`config.mk`:
```
export PLATFORM = ihp-sg13g2
export DESIGN_NAME = alaw_rr_scheduler
export DESIGN_NICKNAME = d
export VERILOG_FILES = /design/src/rtl/alaw_pkg.sv /design/src/rtl/alaw_rr_arbiter.sv /design/src/rtl/alaw_rr_scheduler.sv
export SDC_FILE = /design/constraint.sdc
export NUM_CORES = 1
export LEC_CHECK = 0
export BUFFER_PORTS_ARGS = -buffer_cell sg13g2_buf_2
export CAP_MARGIN = 20
export CORE_ASPECT_RATIO = 1.2
export CORE_MARGIN = 20
export CORE_UTILIZATION = 47
export DETAILED_ROUTE_END_ITERATION = 6
export PLACE_DENSITY = 0.82
export SLEW_MARGIN = 15
export SYNTH_ARGS = -nofsm -noshare
export SYNTH_HDL_FRONTEND = slang
export SYNTH_SLANG_ARGS = --single-unit
```
`constraint.sdc`:
```
create_clock -name clk -period 1.5 [get_ports clk]
set_input_delay 0.075 -clock clk [delete_from_list [all_inputs] [get_ports clk]]
set_output_delay 0.075 -clock clk [all_outputs]
set_load 0.1 [all_outputs]
```
`src/rtl/alaw_pkg.sv`:
```
// Shared constants and state encoding for the A-law scheduler family.
package alaw_pkg;
  localparam int ALAW_LIN_W  = 13;
  localparam int ALAW_CODE_W = 8;

  typedef enum logic [1:0] {
    ST_IDLE  = 2'd0,
    ST_RUN   = 2'd1,
    ST_DRAIN = 2'd2
  } alaw_state_e;
endpackage

```
`src/rtl/alaw_rr_arbiter.sv`:
```
// Combinational rotating-priority picker: searches upward from last+1, wrapping modulo NUM_CH.
module alaw_rr_arbiter #(
  parameter  int NUM_CH = 4,
  localparam int CH_W   = $clog2(NUM_CH)
) (
  input  logic [NUM_CH-1:0] req,
  input  logic [CH_W-1:0]   last,
  input  logic              enable,
  output logic [NUM_CH-1:0] grant,
  output logic [CH_W-1:0]   idx,
  output logic              any
);

  always_comb begin
    int c;
    logic [CH_W-1:0] ci;
    grant = '0;
    idx   = '0;
    any   = 1'b0;
    c     = 0;
    ci    = '0;
    if (enable) begin
      for (int off = 1; off <= NUM_CH; off++) begin
        c = int'(last) + off;
        if (c >= NUM_CH) c = c - NUM_CH;
        ci = CH_W'(c);
        if (!any && req[ci]) begin
          any       = 1'b1;
          grant[ci] = 1'b1;
          idx       = ci;
        end
      end
    end
  end

endmodule

```
`src/rtl/alaw_rr_scheduler.sv`:
```
// Round-robin scheduler sharing one external alaw_coder among NUM_CH requesters.
// Define ALAW_RR_STATS_EN to add per-channel accepted-sample counters (stat_count, stat_clr).
module alaw_rr_scheduler
  import alaw_pkg::*;
#(
  parameter  int NUM_CH = 4,
  localparam int CH_W   = $clog2(NUM_CH)
) (
  input  logic                         clk,
  input  logic                         rst,
  input  logic                         en,
  input  logic [NUM_CH-1:0]            in_valid,
  input  logic [NUM_CH*ALAW_LIN_W-1:0] in_lin,
  output logic [NUM_CH-1:0]            in_ready,
  output logic [ALAW_LIN_W-1:0]        coder_lin,
  input  logic [ALAW_CODE_W-1:0]       coder_alaw,
  output logic                         out_valid,
  output logic [ALAW_CODE_W-1:0]       out_alaw,
  output logic [CH_W-1:0]              out_chan,
  input  logic                         out_ready,
`ifdef ALAW_RR_STATS_EN
  input  logic                         stat_clr,
  output logic [NUM_CH*16-1:0]         stat_count,
`endif
  output logic                         busy
);

  alaw_state_e            state_q, state_d;
  logic [CH_W-1:0]        last_q, last_d;
  logic                   out_valid_q, out_valid_d;
  logic [ALAW_CODE_W-1:0] out_alaw_q, out_alaw_d;
  logic [CH_W-1:0]        out_chan_q, out_chan_d;

  logic [NUM_CH-1:0] grant;
  logic [CH_W-1:0]   grant_idx;
  logic              grant_any;
  logic              stage_free;

  assign stage_free = !out_valid_q || out_ready;

  alaw_rr_arbiter #(.NUM_CH(NUM_CH)) u_arb (
    .req    (in_valid),
    .last   (last_q),
    .enable ((state_q == ST_RUN) && en && stage_free),
    .grant  (grant),
    .idx    (grant_idx),
    .any    (grant_any)
  );

  assign in_ready = grant;

  always_comb begin
    coder_lin = '0;
    for (int i = 0; i < NUM_CH; i++) begin
      if (grant[i]) coder_lin = in_lin[ALAW_LIN_W*i +: ALAW_LIN_W];
    end
  end

  always_comb begin
    state_d     = state_q;
    last_d      = last_q;
    out_valid_d = out_valid_q;
    out_alaw_d  = out_alaw_q;
    out_chan_d  = out_chan_q;

    if (grant_any) begin
      out_valid_d = 1'b1;
      out_alaw_d  = coder_alaw;
      out_chan_d  = grant_idx;
      last_d      = grant_idx;
    end else if (out_ready) begin
      out_valid_d = 1'b0;
    end

    case (state_q)
      ST_IDLE:  if (en) state_d = ST_RUN;
      ST_RUN:   if (!en) state_d = out_valid_q ? ST_DRAIN : ST_IDLE;
      // Completing the drain takes priority over a same-cycle re-enable.
      ST_DRAIN: begin
        if (out_valid_q && out_ready) state_d = ST_IDLE;
        else if (en)                  state_d = ST_RUN;
      end
      default:  state_d = ST_IDLE;
    endcase
  end

  always_ff @(posedge clk or posedge rst) begin
    if (rst) begin
      state_q     <= ST_IDLE;
      last_q      <= CH_W'(NUM_CH - 1);
      out_valid_q <= 1'b0;
      out_alaw_q  <= '0;
      out_chan_q  <= '0;
    end else begin
      state_q     <= state_d;
      last_q      <= last_d;
      out_valid_q <= out_valid_d;
      out_alaw_q  <= out_alaw_d;
      out_chan_q  <= out_chan_d;
    end
  end

  assign out_valid = out_valid_q;
  assign out_alaw  = out_alaw_q;
  assign out_chan  = out_chan_q;
  assign busy      = (state_q != ST_IDLE);

`ifdef ALAW_RR_STATS_EN
  logic [NUM_CH-1:0][15:0] stat_q, stat_d;

  always_comb begin
    stat_d = stat_q;
    if (stat_clr) begin
      stat_d = '0;
    end else begin
      for (int i = 0; i < NUM_CH; i++) begin
        if (in_valid[i] && grant[i]) stat_d[i] = stat_q[i] + 16'd1;
      end
    end
  end

  always_ff @(posedge clk or posedge rst) begin
    if (rst) stat_q <= '0;
    else     stat_q <= stat_d;
  end

  assign stat_count = stat_q;
`endif

endmodule
```
==> results.cfg, run 1 <==
[synth]
ys_ff_latch = 15
yosys_warnings = 1
synth.distinct_cells = 28
synthTopCellsByArea = dfrbpq_1 27%, nand3_1 8.8%, a221oi_1 8.7%
synth_top_area_cell = dfrbpq_1
synthCells = 195
syn_nets = 263
synth_ff_type = dfrbpq_1
synthesis.area_um2 = 2680
yosysSeqAreaShare_pct = 27.4
yosys.area.top_type_share_pct = 27.4
avgSynthCellArea_um2 = 13.7

[cts]
cts_max_path_buffers = 2
clock_latency_ns = 0.18
numCtsBuffers = 5
cts_hold_buf = 0
clock_tree.root_cell = buf_4
cts_tree = done
cts.sinks = 15
clk_pin_slew_ns = 0.04
htree_levels = 2

[place]
placed_area_um2 = 4030
numPortBuffers = 96
hpwl_um = 7420
dpl_worst_slack_ns = 0.0173
gp_congestion = 0.649

[drt]
vias_per_cell = 6.06
wl_per_cell_um = 28.3
drtAntennaViolNets = 0
wl_metal2_um = 4970
route.metal4.wl_um = 339
dr_wl_metal3_um = 3920
drc = 0
vias = 1976
firstDrtPassIters = 4
wirelength_um = 9240
drtIter0Drc = 193

[timing]
drv_fanout = 0
fmax_mhz = 649
fin_crit_sh_pct = 103
finalWorstSetupSlack_ns = -0.0400
clock_skew_ns = 0.00202
maxSlewViolCount = 0
finalCriticalPeriod_ns = 1.54
rsz0062_at_grt = yes
max_slew_margin_pct = 89.4
finalSetupViolCount = 4
hold_violations = 0
tightest_slew_ns = 0.266

[critical_path]
slowest_stage = nand3_1
critical_path.cell_chain = buf_1, a21o_1, a221oi_1, buf_2, buf_4, and3_1, a221oi_1, nand3_1, buf_16
crit_path_end_kind = primary output
path_common_cell = a221oi_1
path_max_fanout = 8
worstPathArrival_ns = 1.47
path_class = reg -> out
startpoint_type = flip-flop
cp_data_required_time_ns = 1.42
slowest_delay_ns = 0.24

[floorplanning]
io_pins = 97
core_area_um2 = 5450
die_x_um = 109
rows = 21
start_util_pct = 49.2
taps = 0
die_h_um = 123
die_area_um2 = 13400

[layout]
postLayoutCoreUtil_pct = 79.7
drive_above_1_share_pct = 41.1
fin_nets = 395
antenna_cells = 0
area_growth_pct = 62.1
fin_area_um2 = 4340

[worst_hold_path]
hp-class = in -> reg

[run]
cap_violations = 0

[grt]
grt_pass1_vias = 1889
overflow = 0
grt_max_degree = 9
grt_antenna_before_repair = 0
track_usage_pct = 9.29
grt_pass1_wl_um = 13800

[power]
peakVddDrop_v = 0.00898
p_leak_nw = 118
powerDensity_nw_per_um2 = 622
total_power_mw = 2.70

[status]
status = finished, violations left
violations = setup timing
[through the flow]
step	instances	hold slack (ns)	setup TNS [ns]
5_1_grt	326	0.0388	-0.940
6_report	326	0.0434	-0.0713
2_1_floorplan	195	0.128	-2.39
3_5_place_dp	304	0.226	0
3_3_place_gp	304	0.209	0
4_1_cts	324	0.0418	-0.0443
[placed cells by master, fill, tap and decap left out]
| cell | n |
|---|---|
| nor4_1 | 2 |
| nand2_1 | 1 |
| a21o_1 | 2 |
| mux2_1 | 10 |
| nand4_1 | 14 |
| nand3_1 | 26 |
| dfrbpq_1 | 12 |
| buf_8 | 8 |
| buf_16 | 10 |
| nand2_2 | 1 |
| mux2_2 | 1 |
| nor2_1 | 5 |
| nor2b_2 | 1 |
| a221oi_1 | 16 |
| o21ai_1 | 6 |
| nand2b_1 | 3 |
| a21oi_1 | 3 |
| nor2b_1 | 5 |
| nor2_2 | 2 |
| xnor2_1 | 1 |
| or2_2 | 4 |
| or2_1 | 14 |
| nand3b_1 | 3 |
| and2_1 | 19 |
| dfrbpq_2 | 3 |
| a21oi_2 | 1 |
| buf_4 | 11 |
| xor2_1 | 1 |
| buf_1 | 28 |
| nor3_2 | 2 |
| and3_1 | 12 |
| buf_2 | 90 |
| nor3_1 | 2 |
| inv_1 | 7 |
[flip-flops by register name, summed over array words and instances, names as in the netlist]
signal and cells:
out_alaw 8, last_q 2, out_chan 2, state_q 2
out_valid 1
[cell families (layout without fill, tap and decap cells)]
logic type	count (synthesis)	in the layout	synth area share (%)
buffers and inverters	23	154	8.47
AO/OA/AOI/OAI	28	28	13.2
AND/OR/NAND/NOR	116	116	42.3
XOR/XNOR	2	2	1.08
flip-flops	15	15	27.4
multiplexers	11	11	7.45
[critical path, delay by kind of cell, from the launching register on]
family,cells,cell delay [ns]
buf+inv,4,0.46
simple gates,2,0.33
compound gates,3,0.29
flops,1,0.21
[routing by layer]
layer | vias up | share of wire (%) | global-route usage [%]
Metal2 | 910 | 54 | 25.7
Metal4 | 0 | 3.7 | 0
Metal3 | 71 | 42 | 13.1
Metal5 | - | 0 | 0
Metal1 | 995 | - | -
[final cells by class]
cell class,instances,area [um2]
Clock buffer,5,72.6
Timing Repair Buffer,142,1750
Fill cell,218,1110
Inverter,6,32.7
Clock inverter,1,5.44
Sequential cell,15,740
Multi-Input combinational cell,157,1740
[final timing paths]
kind,startpoint,endpoint,slack (ns),cells past startpoint
max,last_q[0],coder_lin[8],-0.04,9
max reg2reg,state_q[0],out_alaw[0],0.19,6
max in group asynchronous,rst,out_alaw[4],0.92,3
min reg2reg,out_chan[0],out_chan[0],0.31,2
min,en,state_q[1],0.04,2
min in group asynchronous,rst,out_alaw[2],0.28,2
[power breakdown]
| group | internal (mW) | switching, mW |
|---|---|---|
| clock | 0.124 | 0.0940 |
| sequential | 0.686 | 0.0576 |
| combinational | 0.685 | 1.05 |
| total | 1.50 | 1.21 |
[cell usage after synthesis, types with 2 or more instances]
library cell and instances:
a21o_1 2, a21oi_1 3, a221oi_1 16, and2_1 19, and3_1 12, buf_1 5, buf_2 8, buf_8 3
dfrbpq_1 15, inv_1 6, mux2_1 11, nand2_1 2, nand2b_1 3, nand3_1 26, nand3b_1 3, nand4_1 14
nor2_1 7, nor2b_1 6, nor3_1 3, nor4_1 2, o21ai_1 6, or2_1 14, or2_2 4
[repair_timing]
action | CTS | global route
pin swaps | 14 | 16
setup buffers | 14 | 7
endpoints found under the setup margin | 14 | 14
resized for setup | 13 | 9
Note: power is estimated with default switching activity, not from simulation.
==> inputs of run 2 (changes only) <==
ABC_AREA = 1   (was not set)
CORE_UTILIZATION = 49   (was 47)
PLACE_DENSITY = 0.83   (was 0.82)
==> results.cfg, run 2 <==
[drt]
route.metal4.wl_um = 3420
vias = 3076
drc = 0
firstDrtPassIters = 5
drtAntennaViolNets = 0
drtIter0Drc = 407
wirelength_um = 16400
vias_per_cell = 6.63
wl_metal2_um = 7270
wl_per_cell_um = 35.4
dr_wl_metal3_um = 5720

[layout]
area_growth_pct = 88.6
seqCellArea_um2 = 740
drive_above_1_share_pct = 52.6
final_common_cell = buf_2
antenna_cells = 0
multi_input_area_um2 = 2210
fillers = 78
final_cell_mix = 89 x buf_2, 70 x inv_1, 64 x buf_1
postLayoutCoreUtil_pct = 96.6
fin_area_um2 = 5780
largest_reg_flops = 8
fin_nets = 531

[timing]
tightest_slew_ns = 0.229
max_slew_margin_pct = 90.9
finalSetupViolCount = 19
drv_fanout = 0
fin_crit_sh_pct = 125
rsz0062_at_grt = yes
maxSlewViolCount = 0
fmax_mhz = 533
finalWorstSetupSlack_ns = -0.377
finalCriticalPeriod_ns = 1.88
hold_violations = 0
clock_skew_ns = 0.00594

[critical_path]
slowest_delay_ns = 0.21
path_class = reg -> out
cp_data_required_time_ns = 1.42
worstPathArrival_ns = 1.80
path_common_cell = nand2_2
slowest_stage = dfrbpq_2
critical_path.cell_chain = buf_8, inv_8, nand2_2, nand3_1, nand2_2, nor2_2, nand2_2, nand2_2, nor2_2, buf_2, nor3_1, nor2_1, nand2_2, buf_16
startpoint_type = flip-flop
crit_path_end_kind = primary output
path_max_fanout = 8

[cts]
numCtsBuffers = 5
cts_max_path_buffers = 2
clk_pin_slew_ns = 0.04
cts_tree = done
clock_tree.root_cell = buf_4
cts.sinks = 15
htree_levels = 2
clock_latency_ns = 0.19
cts_hold_buf = 0

[power]
p_int_mw = 2.74
powerDensity_nw_per_um2 = 994
p_comb_share_pct = 81.0
p_sw_mw = 3.01
clockPowerShare_pct = 4.6
p_sw_share_pct = 52.3
pwr-share-seq_pct = 14.4
peakVddDrop_v = 0.00888
total_power_mw = 5.75
p_leak_nw = 103

[floorplanning]
io_pins = 97
die_h_um = 127
die_area_um2 = 14200
core_area_um2 = 5990
start_util_pct = 51.2
rows = 22
die_x_um = 112
taps = 0

[grt]
grt_antenna_before_repair = 0
grt_max_degree = 9
grt_pass1_vias = 2721
overflow = 0
track_usage_pct = 12.9
grt_pass1_wl_um = 19600

[place]
dpl_worst_slack_ns = -0.106
gp_congestion = 0.630
placed_area_um2 = 4700
hpwl_um = 7980
numPortBuffers = 96

[synth]
synth_ff_type = dfrbpq_1
synth_commonest_cells = 70 x inv_1, 52 x nand2_1, 47 x nor3_1, 36 x nor2_1, 15 x dfrbpq_1
syn_nets = 357
synth.distinct_cells = 21
ys_ff_latch = 15
synthTopCellsByArea = dfrbpq_1 24%, nor3_1 14%, inv_1 12%
yosys_warnings = 1
synth_most_common_cell = inv_1
synthCells = 289
synth_top_area_cell = dfrbpq_1
avgSynthCellArea_um2 = 10.6
yosys.area.top_type_share_pct = 24.0
yosysSeqAreaShare_pct = 24.0
synthesis.area_um2 = 3070

[status]
status = finished, violations left
violations = setup timing

[worst_hold_path]
hp-class = in -> reg

[run]
cap_violations = 0
==> run 2: cell count changes after synthesis, moves of 16 or more <==
| cell | change |
|---|---|
| inv_1 | +64 |
| nand2_1 | +50 |
| nor3_1 | +44 |
| nor2_1 | +29 |
| and2_1 | -19 |
| a221oi_1 | -16 |
==> run 2: cells by family after synthesis <==
kind of cell,after synthesis,share of synthesized area (%)
XOR/XNOR,2,0.947
AO/OA/AOI/OAI,12,3.79
multiplexers,9,5.33
buffers and inverters,85,19.2
flip-flops,15,24.0
AND/OR/NAND/NOR,166,46.7
==> run 2: metal layers <==
metal / share of wire (%) / GRT usage, %
Metal4: 21 / 3.23
Metal3: 35 / 16.2
Metal2: 44 / 35.0
Metal5: 0.15 / 0
==> run 2: timing repair <==
item                       in CTS  in global routing
pin swaps                      46                 32
setup endpoints to repair      17                 21
gates resized for setup        68                 39
setup buffers                  46                 14
==> run 2: layout make-up <==
type / count / area share, %
multi-input cells: 189 / 38.2
repair buffers: 181 / 40.4
flip-flops and latches: 15 / 12.8
clock buffers: 7 / 1.51
clock inverters: 1 / 0.0941
inverters: 71 / 6.99
==> run 2: metrics by stage <==
stage | hold WS (ns) | setup TNS (ns) | cells
6_report | 0.0312 | -5.29 | 464
5_1_grt | 0.0301 | -6.58 | 464
4_1_cts | 0.00727 | -1.34 | 453
3_5_place_dp | 0.198 | -0.829 | 399
3_3_place_gp | 0.198 | -0.0565 | 399
2_1_floorplan | 0.128 | 0 | 289
==> run 2: worst paths after layout <==
kind / startpoint / end / slack [ns] / cells after the start
worst max-delay path: last_q[0] / coder_lin[7] / -0.38 / 14
worst min-delay path: en / state_q[1] / 0.03 / 2
worst max register to register: last_q[0] / out_chan[1] / -0.26 / 16
worst min register to register: out_chan[0] / out_chan[0] / 0.33 / 2
max in group asynchronous: rst / state_q[0] / 1.04 / 3
min in group asynchronous: rst / out_alaw[2] / 0.18 / 2
==> run 2: power by group through the flow <==
stage	sequential, mW	clock, mW	combinational, mW
final	0.826	0.265	4.66
after global routing	0.837	0.277	4.78
after CTS	0.811	0.242	3.99
after detailed placement	0.812	0	3.35
after global placement	0.800	0	3.29
after floorplan	1.18	0	1.80
==> run 2: worst max-delay path: cells and delay by family, from the launching register on <==
| family | cells | cell delay, ns |
|---|---|---|
| buffers and inverters | 4 | 0.40 |
| AND/OR/NAND/NOR | 10 | 1.01 |
| flip-flops | 1 | 0.21 |
